==> src/rtl/shift_reg_pkg.sv <==
// -----------------------------------------------------------------------------
// shift_reg_pkg
// Shared definitions for both ends of the serial shift-register link (this
// transmitter and the serial-in receiver chain).
//
// Contents:
//   state_e    - transmitter FSM state encoding (IDLE / SHIFT / PARITY)
//   frame_len  - serial frame length for a given data width
//   calc_parity- even parity (XOR reduction) of a data word
//
// Optional feature macro: SHIFT_REG_PIPO_PARITY_EN
//   When defined, a single even-parity bit trails every frame and the PARITY
//   state exists. When undefined, frames carry data bits only.
// -----------------------------------------------------------------------------
package shift_reg_pkg;

  typedef enum logic [1:0] {
    ST_IDLE   = 2'd0,
`ifdef SHIFT_REG_PIPO_PARITY_EN
    ST_SHIFT  = 2'd1,
    ST_PARITY = 2'd2
`else
    ST_SHIFT  = 2'd1
`endif
  } state_e;

  // Number of serial cycles one frame occupies on the line.
  function automatic int unsigned frame_len(input int unsigned width);
`ifdef SHIFT_REG_PIPO_PARITY_EN
    return width + 32'd1;
`else
    return width;
`endif
  endfunction

  // Even parity: the parity bit makes the total count of ones even, which is
  // simply the XOR of all data bits. Callers zero-extend narrower words.
  function automatic logic calc_parity(input logic [31:0] data);
    return ^data;
  endfunction

endpackage : shift_reg_pkg

==> src/rtl/shift_reg_piso_tx_bit_counter.sv <==
// -----------------------------------------------------------------------------
// piso_bit_counter
// Down-counter tracking which bit of the frame is on the serial line.
//
// Ports:
//   i_clk      - clock, rising edge
//   i_reset_n  - asynchronous active-low reset (count clears to zero)
//   i_load     - load i_load_val (takes priority over i_en)
//   i_en       - decrement by one
//   i_load_val - value loaded on i_load
//   o_count    - current count
//   o_tc       - terminal count, high when o_count is zero
// -----------------------------------------------------------------------------
module piso_bit_counter #(
  parameter int CW = 3
) (
  input  logic          i_clk,
  input  logic          i_reset_n,
  input  logic          i_load,
  input  logic          i_en,
  input  logic [CW-1:0] i_load_val,
  output logic [CW-1:0] o_count,
  output logic          o_tc
);

  logic [CW-1:0] r_count;

  // Count register: a reload wins over a decrement so back-to-back frames
  // restart cleanly on the last-bit cycle.
  always_ff @(posedge i_clk or negedge i_reset_n) begin
    if (!i_reset_n) begin
      r_count <= '0;
    end else if (i_load) begin
      r_count <= i_load_val;
    end else if (i_en) begin
      r_count <= r_count - CW'(1);
    end else begin
      r_count <= r_count;
    end
  end

  assign o_count = r_count;
  assign o_tc    = (r_count == '0);

endmodule : piso_bit_counter

==> src/rtl/shift_reg_piso_tx.sv <==
// -----------------------------------------------------------------------------
// shift_reg_piso_tx
// Parallel-in, serial-out transmitter. A WIDTH-bit word accepted over the
// load_valid/load_ready handshake is driven onto sdo one bit per clock,
// starting the cycle after the accept. frame_start marks the first bit and
// done marks the last bit of each frame. Holding load_valid high streams
// words with no idle gap: the next word is accepted on the done cycle.
//
// Parameters:
//   WIDTH      - data bits per frame (2..32)
//   MSB_FIRST  - 1: bit WIDTH-1 goes out first, 0: bit 0 goes out first
//   IDLE_LEVEL - sdo level outside a frame
//
// Ports:
//   clk         - clock, rising edge
//   reset_n     - asynchronous active-low reset; abandons any frame
//   pdi         - parallel word, sampled only on an accepted load
//   load_valid  - pdi is valid
//   load_ready  - a word can be accepted this cycle (state/counter only)
//   sdo         - serial data out
//   sdo_valid   - sdo carries a frame bit
//   frame_start - first bit of a frame is on sdo
//   done        - last bit of a frame is on sdo
//   busy        - a frame is in progress
//
// Optional feature macro: SHIFT_REG_PIPO_PARITY_EN
//   When defined, an even-parity bit follows the data bits (frame is
//   WIDTH+1 cycles), done and the back-to-back accept point move to that
//   parity cycle.
// -----------------------------------------------------------------------------
module shift_reg_piso_tx
  import shift_reg_pkg::*;
#(
  parameter int   WIDTH      = 8,
  parameter bit   MSB_FIRST  = 1'b1,
  parameter logic IDLE_LEVEL = 1'b0
) (
  input  logic             clk,
  input  logic             reset_n,
  input  logic [WIDTH-1:0] pdi,
  input  logic             load_valid,
  output logic             load_ready,
  output logic             sdo,
  output logic             sdo_valid,
  output logic             frame_start,
  output logic             done,
  output logic             busy
);

  localparam int CW = $clog2(WIDTH);

  state_e           r_state;
  state_e           w_state_nxt;
  logic [WIDTH-1:0] r_shift;
  logic [CW-1:0]    w_count;
  logic             w_tc;
  logic             w_load;
  logic             w_shift_en;
  logic             w_out_bit;
`ifdef SHIFT_REG_PIPO_PARITY_EN
  logic             r_parity;
`endif

  piso_bit_counter #(
    .CW(CW)
  ) u_bit_counter (
    .i_clk      (clk),
    .i_reset_n  (reset_n),
    .i_load     (w_load),
    .i_en       (w_shift_en),
    .i_load_val (CW'(WIDTH - 1)),
    .o_count    (w_count),
    .o_tc       (w_tc)
  );

  // The bit currently at the output end of the shift register.
  assign w_out_bit = MSB_FIRST ? r_shift[WIDTH-1] : r_shift[0];

  // FSM state register.
  always_ff @(posedge clk or negedge reset_n) begin
    if (!reset_n) begin
      r_state <= ST_IDLE;
    end else begin
      r_state <= w_state_nxt;
    end
  end

  // Shift register: freezes the word at accept, then moves one position
  // toward the output end every serial cycle.
  always_ff @(posedge clk or negedge reset_n) begin
    if (!reset_n) begin
      r_shift <= '0;
    end else if (w_load) begin
      r_shift <= pdi;
    end else if (w_shift_en) begin
      if (MSB_FIRST) begin
        r_shift <= {r_shift[WIDTH-2:0], 1'b0};
      end else begin
        r_shift <= {1'b0, r_shift[WIDTH-1:1]};
      end
    end else begin
      r_shift <= r_shift;
    end
  end

`ifdef SHIFT_REG_PIPO_PARITY_EN
  // Parity is captured at accept because the shift register no longer holds
  // the whole word by the time the parity bit goes out.
  always_ff @(posedge clk or negedge reset_n) begin
    if (!reset_n) begin
      r_parity <= 1'b0;
    end else if (w_load) begin
      r_parity <= calc_parity(32'(pdi));
    end else begin
      r_parity <= r_parity;
    end
  end
`endif

  // Next-state and output decode; outputs depend only on registered state,
  // so load_valid never reaches sdo/markers or load_ready combinationally.
  always_comb begin
    w_state_nxt = r_state;
    w_load      = 1'b0;
    w_shift_en  = 1'b0;
    load_ready  = 1'b0;
    sdo         = IDLE_LEVEL;
    sdo_valid   = 1'b0;
    frame_start = 1'b0;
    done        = 1'b0;
    busy        = 1'b0;
    case (r_state)
      ST_IDLE: begin
        load_ready = 1'b1;
        if (load_valid) begin
          w_load      = 1'b1;
          w_state_nxt = ST_SHIFT;
        end else begin
          w_state_nxt = ST_IDLE;
        end
      end
      ST_SHIFT: begin
        sdo         = w_out_bit;
        sdo_valid   = 1'b1;
        busy        = 1'b1;
        frame_start = (w_count == CW'(WIDTH - 1));
        w_shift_en  = 1'b1;
        if (w_tc) begin
`ifdef SHIFT_REG_PIPO_PARITY_EN
          w_state_nxt = ST_PARITY;
`else
          // Last data bit: this is the back-to-back accept point.
          done       = 1'b1;
          load_ready = 1'b1;
          if (load_valid) begin
            w_load      = 1'b1;
            w_state_nxt = ST_SHIFT;
          end else begin
            w_state_nxt = ST_IDLE;
          end
`endif
        end else begin
          w_state_nxt = ST_SHIFT;
        end
      end
`ifdef SHIFT_REG_PIPO_PARITY_EN
      ST_PARITY: begin
        sdo        = r_parity;
        sdo_valid  = 1'b1;
        busy       = 1'b1;
        done       = 1'b1;
        load_ready = 1'b1;
        if (load_valid) begin
          w_load      = 1'b1;
          w_state_nxt = ST_SHIFT;
        end else begin
          w_state_nxt = ST_IDLE;
        end
      end
`endif
      default: begin
        w_state_nxt = ST_IDLE;
      end
    endcase
  end

endmodule : shift_reg_piso_tx

==> config.mk <==
export PLATFORM = ihp-sg13g2
export DESIGN_NAME = shift_reg_piso_tx
export DESIGN_NICKNAME = d
export VERILOG_FILES = /design/src/rtl/shift_reg_pkg.sv /design/src/rtl/shift_reg_piso_tx_bit_counter.sv /design/src/rtl/shift_reg_piso_tx.sv
export SDC_FILE = /design/constraint.sdc
export NUM_CORES = 1
export LEC_CHECK = 0
export ABC_AREA = 1
export BUFFER_PORTS_ARGS = -buffer_cell sg13g2_buf_2
export CAP_MARGIN = 20
export CORE_AREA = 22 22 85 88
export DETAILED_ROUTE_END_ITERATION = 7
export DIE_AREA = 0 0 107 110
export GPL_ROUTABILITY_DRIVEN = 0
export HOLD_SLACK_MARGIN = 0.1
export PLACE_DENSITY = 0.61
export SLEW_MARGIN = 40
export SYNTH_ARGS = -nofsm -noshare
export SYNTH_HDL_FRONTEND = slang
export SYNTH_HIERARCHICAL = 1
export SYNTH_SLANG_ARGS = --single-unit
==> constraint.sdc <==
create_clock -name clk -period 3.7 [get_ports clk]
set_clock_uncertainty 0.2 [all_clocks]
set_input_delay 0.555 -clock clk [delete_from_list [all_inputs] [get_ports clk]]
set_output_delay 0.555 -clock clk [all_outputs]
set_load 0.01 [all_outputs]
==> results by stage, run 1 <==
Outcome:
- The flow ran to the end, and the final reports show no timing, DRC or antenna violations.

Synthesis:
- Counting distinct cell types in the post-synthesis netlist gives 19.
- Sorting the synthesized cells by area gives the leading types as dfrbpq_1, nand2_1, nand3_1, buf_16, inv_1.
- In the synthesized netlist, the number of instances is 84.
- The Yosys step of the flow raised 4 warnings.
- The sequential cell area fraction in the yosys report is 47.0%.
- The top cell type by area accounts for 47.0% of the synthesized area.
- The number of register bits inferred by synthesis is 12.
- The commonest cells after synthesis are nand2_1, nand3_1, dfrbpq_1, inv_1, nor2b_1.
- nand2_1 is the most common cell in the netlist.
- The average cell area after synthesis is 14.9 um^2.
- The library cell occupying the most area in the post-synthesis netlist is dfrbpq_1.
- Among all flip-flop cells after synthesis, the most frequent one is dfrbpq_1.
- Summing every instance area after synthesis gives roughly 0.0013 mm^2.

CTS:
- TritonCTS created 3 clock buffers.
- Once the clock tree was built, the resizer swapped 0 gates to a different size.
- The quantity of hold-fixing buffers added after cts is 0.
- The TritonCTS clock tree is done.
- The clock drives 12 sinks.
- The clock transition at the registers of the reported paths is roughly 0.07 ns.
- The tree is rooted in a buf_2.
- The longest clock path from root to sink contains 2 buffers.
- The insertion delay of the later-clocked pin in the worst-skew pair is roughly 0.17 ns.
- In this run the number of H-tree levels came out at 1.
- In this run the post-CTS setup repair buffer count came out at 0.

STA:
- The minimum clock period after layout is roughly 1.6 ns.
- The achievable clock frequency is between 0.6 and 0.7 GHz.
- The relative max-transition margin is between 90% and 100%.
- The final count of pins violating max slew came to 0.
- The part of the cycle the worst path needs is a little over two fifths.
- The final hold violation count is 0.
- The final hold slack is ~0.11 ns.
- The number of max-fanout violations in the final report is 0.
- Setup repair after global routing left no endpoint under its margin.
- The post-route setup TNS is 0 ns.
- The final count of negative-setup-slack endpoints is 0.
- The measured slew at the worst slew-check pin is approximately 0.21 ns.
- The worst path meets setup with between 2 and 2.5 ns of slack.

Pwr:
- The internal portion of the total power is approximately 0.00035 W.
- The peak supply drop is approximately 2.0 mV.
- The switching power is between 0.0001 and 0.00015 W.
- The relative contribution of sequential cells to total power is a little under three fifths.
- The static leakage power is about 170 nW.
- The power per unit of standard cell area is around 350 mW/mm^2.
- Combinational cells account for about a third of the total power.
- The proportion of total power due to net switching is 28.9%.
- The part of the power in the clock network is slightly below 9%.

GRT:
- The number of antenna violations at the first check in global routing is 0.
- The highest-utilization routing layer at the global route stage is Metal2.
- For this run, global-route usage on Metal2 was measured as ~6.1%.
- In the global route stage, Metal4 resource usage came out at 0%.
- The first-pass GRT wire length is roughly 3400 um.
- The Metal3 demand-to-capacity share in global routing is slightly below 5%.
- The number of global-route vias before repair is just over 600.
- Global routing finished with a remaining overflow of 0.
- The largest net degree at the start of global routing is 9.
- Global routing consumed, over all layers together, under 10% of the routing resources.

Worst setup path:
- The worst reg2reg path endpoint is u_bit_counter/o_count[2].
- The depth of the worst register-to-register path is 8.
- Of all nets on the critical path, the largest fanout is 6.
- Setup slack on the worst reg-to-reg path comes out at 2.41 ns.
- STA classifies the critical path startpoint as a flop.
- The worst setup path is captured at an output pin.
- The signal arrival time at the worst endpoint is 0.83 ns.
- The launching point of the worst reg2reg path is u_bit_counter/o_count[0].
- For the worst setup path, the data required time is roughly 3 ns.
- The setup path with the least slack is of type flop to output pin.

Layout:
- The fraction of the core area covered by cells at the end of the flow is 34.8%.
- The fraction of layout instances using a drive strength above 1 is between 20% and 30%.
- 0 antenna diodes ended up in the layout.
- The post-synthesis to final-layout area growth is 12.3%.
- The final layout net count is approximately 120.
- The count of filler cells inserted in the layout is 270.

Routing:
- The number of design rule violations left after detail routing is 0.
- The violation count after the first detailed-routing iteration is 60.
- Once detail routing completed, the nets flagged for antenna violations numbered 0.
- The final routed wire length divided by cell count is 20.3 um.
- The overall routed net length is about 2200 um.
- Across all layers, the routed design uses ~570 vias.
- Using the TritonRoute via totals, the vias-per-cell ratio works out to between 5 and 6.
- The number of iterations in the first detailed-routing pass is 3.

Floorplanning:
- The floorplan step defined a core boundary enclosing between 0.004 and 0.005 mm^2.
- The row count is 17.
- The initial standard-cell utilization of the core is between 30% and 40%.
- The number of well taps is 0.
- The die span in y is roughly 110 um.
- The number of primary I/O pins is 17.
- In this run the horizontal extent of the chip is about 110 um.
- The die covers approximately 0.012 mm^2.

Hold path:
- The class of the worst hold path is flop to flop.
- The startpoint of the most critical hold path is r_shift[0].
- The destination of the worst hold path is r_shift[0].
- Along the worst hold path, the cell count comes to 2.

Job:
- Across the run, the number of max-cap violations was 0.

Placed design:
- Timing analysis after detailed placement gives a worst setup slack of 2.25 ns.
- Detailed placement finished with a half-perimeter wire length of about 1800 um.
- Port buffering added 16 buffers.
layer usage:
layer / vias to the layer above / wire [um]
Metal1: 320 / -
Metal2: 240 / 1080
Metal3: 5 / 1090
Metal4: 0 / 24
Metal5: - / 0
state kept, by name, summed over array words and instances, names as in the netlist:
name and cells:
r_shift 8, r_state 1, u_bit_counter/o_count 3
critical path: stages, from the launching register on:
cell,delay [ns]
dfrbpq_1,0.26
buf_1,0.15
and4_1,0.16
buf_2,0.09
per-stage QoR:
stage | cells | area, um^2 | power [W]
2_1_floorplan | 86 | 1270 | 0.000397
3_3_place_gp | 105 | 1380 | 0.000446
3_5_place_dp | 105 | 1380 | 0.000449
4_1_cts | 108 | 1410 | 0.000492
5_1_grt | 108 | 1410 | 0.000518
6_report | 108 | 1410 | 0.000486
worst max-delay path by stage:
stage,from,end,cells after the start
finish,r_state[0],frame_start,3
floorplan,load_valid,u_bit_counter/o_count[2],6
detailed placement,load_valid,r_shift[2],6
global route,r_state[0],frame_start,3
CTS,r_state[0],frame_start,3
global placement,load_valid,r_shift[2],6
cells in the final DEF (no fill, tap or decap):
cell / n
dfrbpq_1: 12
o21ai_1: 1
nor2b_1: 4
nor2_2: 2
inv_1: 7
nor2_1: 1
nand3_1: 16
nor3_1: 1
nand2_1: 25
a22oi_1: 1
buf_2: 19
nor2b_2: 3
tiehi: 3
nand2b_1: 2
and4_1: 1
nand2_2: 2
buf_1: 6
xnor2_1: 2
cell type report:
type	instances	area, um^2	area share [%]
Tie cell	3	21.8	1.55
Multi-Input combinational cell	61	543	38.6
Sequential cell	12	588	41.8
Inverter	7	38.1	2.71
Clock buffer	3	27.2	1.94
Timing Repair Buffer	22	189	13.4
logic make-up (layout without fill, tap and decap cells):
kind of cell              Yosys count  count (layout)  synth area share, %
AOI/OAI and AO/OA                   2               2                 1.59
xor gates and xnor gates            2               2                 2.32
buffers and inverters              10              32                 9.13
DFF                                12              12                 47.0
other                               1               3                0.580
and+or+nand+nor                    57              57                 39.4
power by group through the flow:
stage	Clock [W]	Combinational, W	Sequential, W
CTS	0.0000454	0.000169	0.000278
finish	0.0000427	0.000166	0.000278
global route	0.0000488	0.000188	0.000282
floorplan	0	0.000120	0.000276
global placement	0	0.000165	0.000281
detailed placement	0	0.000168	0.000281
(Power assumes the default switching activity.)
==> run 2: changes to the inputs <==
Settings changed: PLACE_DENSITY 0.61 to 0.63.
Clock period 3.7 ns to 1.4 ns, I/O delays scaled along.
==> run 2 against run 1 <==
Count of clock-buffer cells in the layout unchanged. Die area is the same. Sequential power increased to 2.6 times the previous value. Setup slack got worse by 2.0 ns. Worst hold slack improved by 0.023 ns. First-iteration DRC count down 63%. Final area grew 15%. Critical path depth up 4. Routed wire length up 1.8%. Clock power rose to 2.5 times the previous value. Sequential share of layout area fell by 5.5 points.
==> results by stage, run 2 (synthesis results as in run 1) <==
Routing:
- The number of iterations in the first detailed-routing pass is 4 (+1).
- The overall routed net length is 2240 um (+1.8%).
- The via count is 618 (+9.4%).
- The number of vias per cell after detailed routing is 5.15 (-1.6%).
- The number of design rule violations left after detail routing is 0 (unchanged).
- The violation count after the first detailed-routing iteration is 22 (-63%).
- The antenna violation net count after detailed routing is 0 (unchanged).
- The final routed wire length divided by cell count is 18.6 um (-8.4%).

STA:
- The final critical path takes up 93.8% of the cycle.
- Setup repair after global routing left no endpoint under its margin.
- The relative max-transition margin is 91.8% (+0.10 points).
- The final hold slack is 0.136 ns (+0.0233 ns).
- The final worst slack was 0.0871 ns (-2.03 ns).
- The final hold violation count is 0 (unchanged).
- The minimum clock period after layout is approximately 1.3 ns.
- Based on the critical path, the design can be clocked at up to ~0.76 GHz.
- The measured slew at the worst slew-check pin is 0.205 ns (-0.00252 ns).
- The number of max-fanout violations in the final report was 0 (unchanged).
- The final count of pins violating max slew is 0 (unchanged).
- The post-route setup TNS is 0 ns (unchanged).
- The final count of negative-setup-slack endpoints is 0 (unchanged).

GRT:
- The number of antenna violations at the first check in global routing is 0 (unchanged).
- The largest net degree at the start of global routing is 9 (unchanged).
- The global routing usage summed across all routing layers is 2.94% (+0.21 points).
- The first-pass GRT wire length came to 3770 um (+11%).
- The number of global-route vias before repair is 659 (+8.6%).
- The total overflow reported by the global router is 0 (unchanged).

Placed design:
- The number of input and output port buffers inserted is 16 (unchanged).
- The detailed placer's ending HPWL is 1790 um (+0.68%).
- The worst slack at placement is 0.204 ns (-2.04 ns).
- The cell total after placement is 106 (+0.95%).

Job:
- The max-cap violation count was 0 (unchanged).

Layout:
- The fraction of layout instances using a drive strength above 1 is 25.0% (+0.93 points).
- The library cell used most frequently in the layout, excluding fill and tap cells, is nand2_1.
- Ranked by flip-flop count, first place goes to r_shift.
- In the layout the commonest cells are nand2_1, buf_2, nand3_1, dfrbpq_1, dlygate4sd3_1.
- The number of flip-flops in the largest register is 8 (unchanged).
- The non-filler instance count after layout is 120 (+11%).
- The final layout net count is 133 (+9.9%).
- From synthesis to final layout, the design area changed by 29.4%.
- The number of antenna cells inserted is 0 (unchanged).

Worst setup path:
- The kind of critical path is input pin to flop.
- The top fanout value on the critical path was 8 (+2).
- The startpoint identified for the worst register-to-register timing path is u_bit_counter/o_count[0].
- The signal arrival time at the worst endpoint is 1.16 ns (+0.33 ns).
- STA classifies the critical path startpoint as an input pin.
- The type of element capturing the critical path is a flop.
- The timing startpoint of the critical path is load_valid.
- The data required time of the worst path came to 1.24 ns (-1.70 ns).

Floorplanning:
- The overall die area is 0.0118 mm^2 (unchanged).
- The row count is 17 (unchanged).
- The width of the die was 107 um (unchanged).
- The area of the placeable core is 0.00404 mm^2 (unchanged).
- The number of well taps is 0 (unchanged).
- The initial standard-cell utilization of the core is 31.0% (unchanged).
- The die span in y is 110 um (unchanged).
- The number of primary I/O pins was 17 (unchanged).

Pwr:
- The peak supply drop is 2.82 mV (+43%).
- The power per unit of standard cell area is 825 mW/mm^2 (+140%).
- The static leakage power is 158 nW (-7.0%).

CTS:
- The deepest level of the CTS H-tree was 1 (unchanged).
- The number of sinks driven by the clock tree is 12 (unchanged).
- The total clock buffers created by CTS is 3 (unchanged).
- The cell sitting at the root of the clock tree is a buf_2.
- The TritonCTS clock tree is done.
- The clock transition at the registers of the reported paths was 0.06 ns (about the same).
- The buffer depth of the longest clock path is 2 (unchanged).
- The insertion delay of the later-clocked pin in the worst-skew pair is 0.16 ns (about the same).

Hold path:
- In this run the most critical hold path is launched from r_shift[3].
- The path class of the tightest hold or removal check is flop to flop.

Outcome:
- The flow ran to the end, and the final reports show no timing, DRC or antenna violations.
==> run 2: path summary, 6_finish.rpt <==
kind	slack (ns)	cells past startpoint	endpoint
max	0.09	7	r_shift[1]
min	0.14	2	r_shift[3]
max reg2reg	0.27	7	r_shift[1]
min reg2reg	0.14	2	r_shift[3]
max in group asynchronous	0.33	3	u_bit_counter/o_count[1]
min in group asynchronous	0.46	2	r_state[0]
==> run 2: area by class of cell <==
type / count / area, um^2
Clock buffer: 3 / 27.2
Fill cell: 278 / 2420
Sequential cell: 12 / 588
Timing Repair Buffer: 34 / 394
Multi-Input combinational cell: 61 / 550
Inverter: 7 / 39.9
Tie cell: 3 / 21.8
==> run 2: routing by layer <==
metal,track usage (%),vias to the layer above,wire (um)
Metal1,-,347,-
Metal2,6.99,264,1160
Metal3,4.97,7,1050
Metal4,0,0,22
Metal5,0,-,0
==> run 2: what timing repair did <==
item | in CTS | in global routing
hold buffers | 11 | 0
resized for setup | 0 | 3
setup buffers | 0 | 0
endpoints found under the setup margin | 0 | 4
hold endpoints to repair | 9 | 0
==> run 2: worst max-delay path, stage by stage <==
cell and delay, ns:
dlygate4sd3_1 0.34, buf_2 0.12, buf_1 0.13, nand2_2 0.07, buf_1 0.15, nand2_1 0.06, nand3_1 0.07
==> run 2: through the flow <==
| stage | utilization [%] | power, W | cell area, um^2 |
|---|---|---|---|
| 3_5_place_dp | 34.7 | 0.00121 | 1400 |
| 5_1_grt | 40.1 | 0.00143 | 1620 |
| 4_1_cts | 39.8 | 0.00134 | 1610 |
| 3_3_place_gp | 34.7 | 0.00120 | 1400 |
| 2_1_floorplan | - | 0.00105 | 1270 |
| 6_report | 40.1 | 0.00134 | 1620 |
==> run 2: report_power, final <==
group | internal, W | total, W | switching [W]
registers | 0.000663 | 0.000736 | 0.0000738
clock network | 0.0000428 | 0.000107 | 0.0000638
logic | 0.000250 | 0.000493 | 0.000243
total | 0.000956 | 0.00134 | 0.000380
==> run 3: changes to the inputs <==
==> constraint.sdc (replaced) <==
create_clock -name clk -period 1.4 [get_ports clk]
set_clock_uncertainty 0.2 [all_clocks]
set_input_delay 0.21 -clock clk [delete_from_list [all_inputs] [get_ports clk]]
set_output_delay 0.21 -clock clk [all_outputs]
set_load 0.05 [all_outputs]
==> run 3 against run 2 <==
Flip-flop and latch count did not move. Final cell count rose by 0.83%. Combinational power rose by 17%. Sequential share of layout area rose by 0.50 points. Die area did not move. Final area fell by 0.45%. Clock power rose by 16%. Global-route usage rose by 0.20 points. Critical path depth fell by 2. Critical path type unchanged.
==> results by stage, run 3 (synthesis results as in run 1) <==
STA:
- The measured slew at the worst slew-check pin is 0.209 ns (+0.00418 ns).
- The relative max-transition margin is 91.7% (-0.17 points).
- The part of the cycle the worst path needs is 96.6% (+2.8 points).
- The number of max-fanout violations in the final report is 0 (unchanged).
- The final count of negative-setup-slack endpoints was 0 (unchanged).
- The achievable clock frequency is 0.739 GHz (-2.9%).
- The final hold violation count is 0 (unchanged).
- The final count of pins violating max slew is 0 (unchanged).
- The minimum clock period after layout is 1.35 ns (+0.0398 ns).

Routing:
- The final routed wire length divided by cell count was 19.2 um (+3.0%).
- The overall routed net length is 2320 um (+3.8%).
- The number of iterations in the first detailed-routing pass is 2 (-2).
- The violation count after the first detailed-routing iteration is 47 (+110%).
- The antenna violation net count after detailed routing is 0 (unchanged).
- The number of design rule violations left after detail routing is 0 (unchanged).
- The number of vias per cell after detailed routing is 5.02 (-2.4%).
- The via count is 608 (-1.6%).

Layout:
- The final layout net count came to 133 (unchanged).
- The number of antenna cells inserted is 0 (unchanged).
- The most common cell after layout, fill and taps aside is nand2_1.
- The non-filler instance count after layout is 121 (+0.83%).
- The count of filler cells inserted in the layout is 269 (-3.2%).
- Compared with the post-synthesis result, the final layout area differs by 28.8%.
- In the layout the commonest cells are nand2_1, buf_2, nand3_1, dlygate4sd3_1, dfrbpq_1.
- More flip-flops sit in one register than any other, and that register is r_shift.
- The post-route cell area came to 0.00161 mm^2 (-0.45%).
- The number of flip-flops in the largest register was 8 (unchanged).
- The footprint of the multi-input gates was 550 um^2 (unchanged).
- The register area is 593 um^2 (+0.93%).
- The fraction of layout instances using a drive strength above 1 was 24.8% (-0.21 points).

Floorplanning:
- The area of the placeable core was 0.00404 mm^2 (unchanged).
- The number of well taps was 0 (unchanged).
- The width of the die is 107 um (unchanged).
- The initial standard-cell utilization of the core is 31.0% (unchanged).
- The number of primary I/O pins is 17 (unchanged).
- The row count is 17 (unchanged).
- The overall die area is 0.0118 mm^2 (unchanged).
- The die span in y was 110 um (unchanged).

Placed design:
- The number of input and output port buffers inserted is 16 (unchanged).
- The cell area after placement is 0.00139 mm^2 (-1.0%).
- The detailed placer's ending HPWL came to 1780 um (-0.73%).
- The cell total after placement is 106 (unchanged).

Worst setup path:
- The flop-to-flop setup slack came to 0.09 ns (-0.18 ns).
- The signal on the critical path passes through dlygate4sd3_1, buf_2, nand3_1, dlygate4sd3_1, nand3_1.
- The data required time of the worst path is 1.25 ns (about the same).
- The kind of critical path is input pin to flop.
- STA classifies the critical path startpoint as an input pin.
- The buffering stage count on the worst path with inverters included is 3 (-1).
- The worst setup path is captured at a flop.
- The top fanout value on the critical path is 4 (-4).
- The signal arrival time at the worst endpoint is 1.21 ns (+0.05 ns).
- For this design, the slowest cell found on the critical path is dlygate4sd3_1.
- On the critical path the largest part of the delay comes from buffers and inverters.
- The delay contributed by the slowest stage of the critical path is 0.40 ns (+0.06 ns).

CTS:
- The buffer depth of the longest clock path is 2 (unchanged).
- The clock transition at the registers of the reported paths is 0.07 ns (about the same).
- The insertion delay of the later-clocked pin in the worst-skew pair was 0.17 ns (about the same).
- The total clock buffers created by CTS was 3 (unchanged).
- The deepest level of the CTS H-tree came to 1 (unchanged).
- The number of sinks driven by the clock tree is 12 (unchanged).
- The post-CTS setup-driven buffer insertion count is 0 (unchanged).
- TritonCTS built the clock tree.
- The cell at the root of the clock tree is buf_2.

GRT:
- The total overflow reported by the global router is 0 (unchanged).
- The number of antenna violations at the first check in global routing is 0 (unchanged).
- The global routing usage summed across all routing layers is 3.14% (+0.20 points).
- The largest net degree at the start of global routing came to 9 (unchanged).
- The first-pass GRT wire length is 3970 um (+5.2%).
- The number of global-route vias before repair is 682 (+3.5%).

Pwr:
- The power per unit of standard cell area is 898 mW/mm^2 (+8.9%).
- The peak supply drop is 8.90 mV (+220%).
- The static leakage power is 158 nW (+0.16%).

Outcome:
- The run finished with clean final reports.

Hold path:
- The min-delay analysis places its worst path in the category flop to flop.

Job:
- The max-cap violation count came to 0 (unchanged).
==> run 3: changes by cell type in the layout (fill, tap and decap cells not counted) <==
cell / change
buf_1: +3
inv_2: -1
buf_2: -1
dfrbpq_1: -3
inv_1: +1
buf_8: -1
dfrbpq_2: +3
==> run 3: per-stage QoR <==
stage          utilization [%]  worst slack, ns  hold slack, ns  setup TNS (ns)  power [W]
4_1_cts                   39.6           0.0556           0.107               0    0.00145
3_5_place_dp              34.4            0.222          0.0847               0    0.00130
6_report                  39.9           0.0473           0.102               0    0.00145
2_1_floorplan                -           0.0772          0.0670               0    0.00116
5_1_grt                   39.9         -0.00275           0.130        -0.00275    0.00154
3_3_place_gp              34.4            0.259          0.0812               0    0.00130
==> run 3: layout make-up <==
cell class                      instances  share of cell area [%]
Clock buffer                            4                    2.14
Sequential cell                        12                    36.8
Tie cell                                3                    1.35
Timing Repair Buffer                   34                    23.3
Inverter                                7                    2.36
Multi-Input combinational cell         61                    34.1
==> run 3: where the power goes <==
part | internal [W] | switching [W] | total [W]
clock | 0.0000509 | 0.0000727 | 0.000124
combinational | 0.000236 | 0.000342 | 0.000578
sequential | 0.000669 | 0.0000778 | 0.000747
==> run 3: worst reg2reg max path, stage delays in order (launching register included) <==
cell and delay [ns]:
dfrbpq_2 0.23, nor3_2 0.12, inv_1 0.06, nand2_2 0.06
nand3_1 0.07, dlygate4sd3_1 0.40, nand3_1 0.05
==> run 3: final timing paths <==
path / start / end / cells past startpoint
worst min-delay path: r_shift[0] / r_shift[0] / 2
worst max-delay path: load_valid / r_shift[1] / 5
worst max register to register: u_bit_counter/o_count[0] / r_shift[1] / 6
min in group asynchronous: reset_n / r_shift[4] / 2
worst min register to register: r_shift[0] / r_shift[0] / 2
max in group asynchronous: reset_n / u_bit_counter/o_count[2] / 3
==> run 3: per-layer routing <==
layer   wire, um  part of all wire, %  GRT usage (%)
Metal2      1280                   55           7.52
Metal3      1040                   45           5.25
Metal4         0                    0              0
Metal5         0                    0              0
==> run 3: what timing repair did <==
action / 4_1_cts / 5_1_grt
setup endpoints to repair: 0 / 1
gates resized for setup: 0 / 3
hold endpoints to repair: 13 / 0
hold buffers: 11 / 0
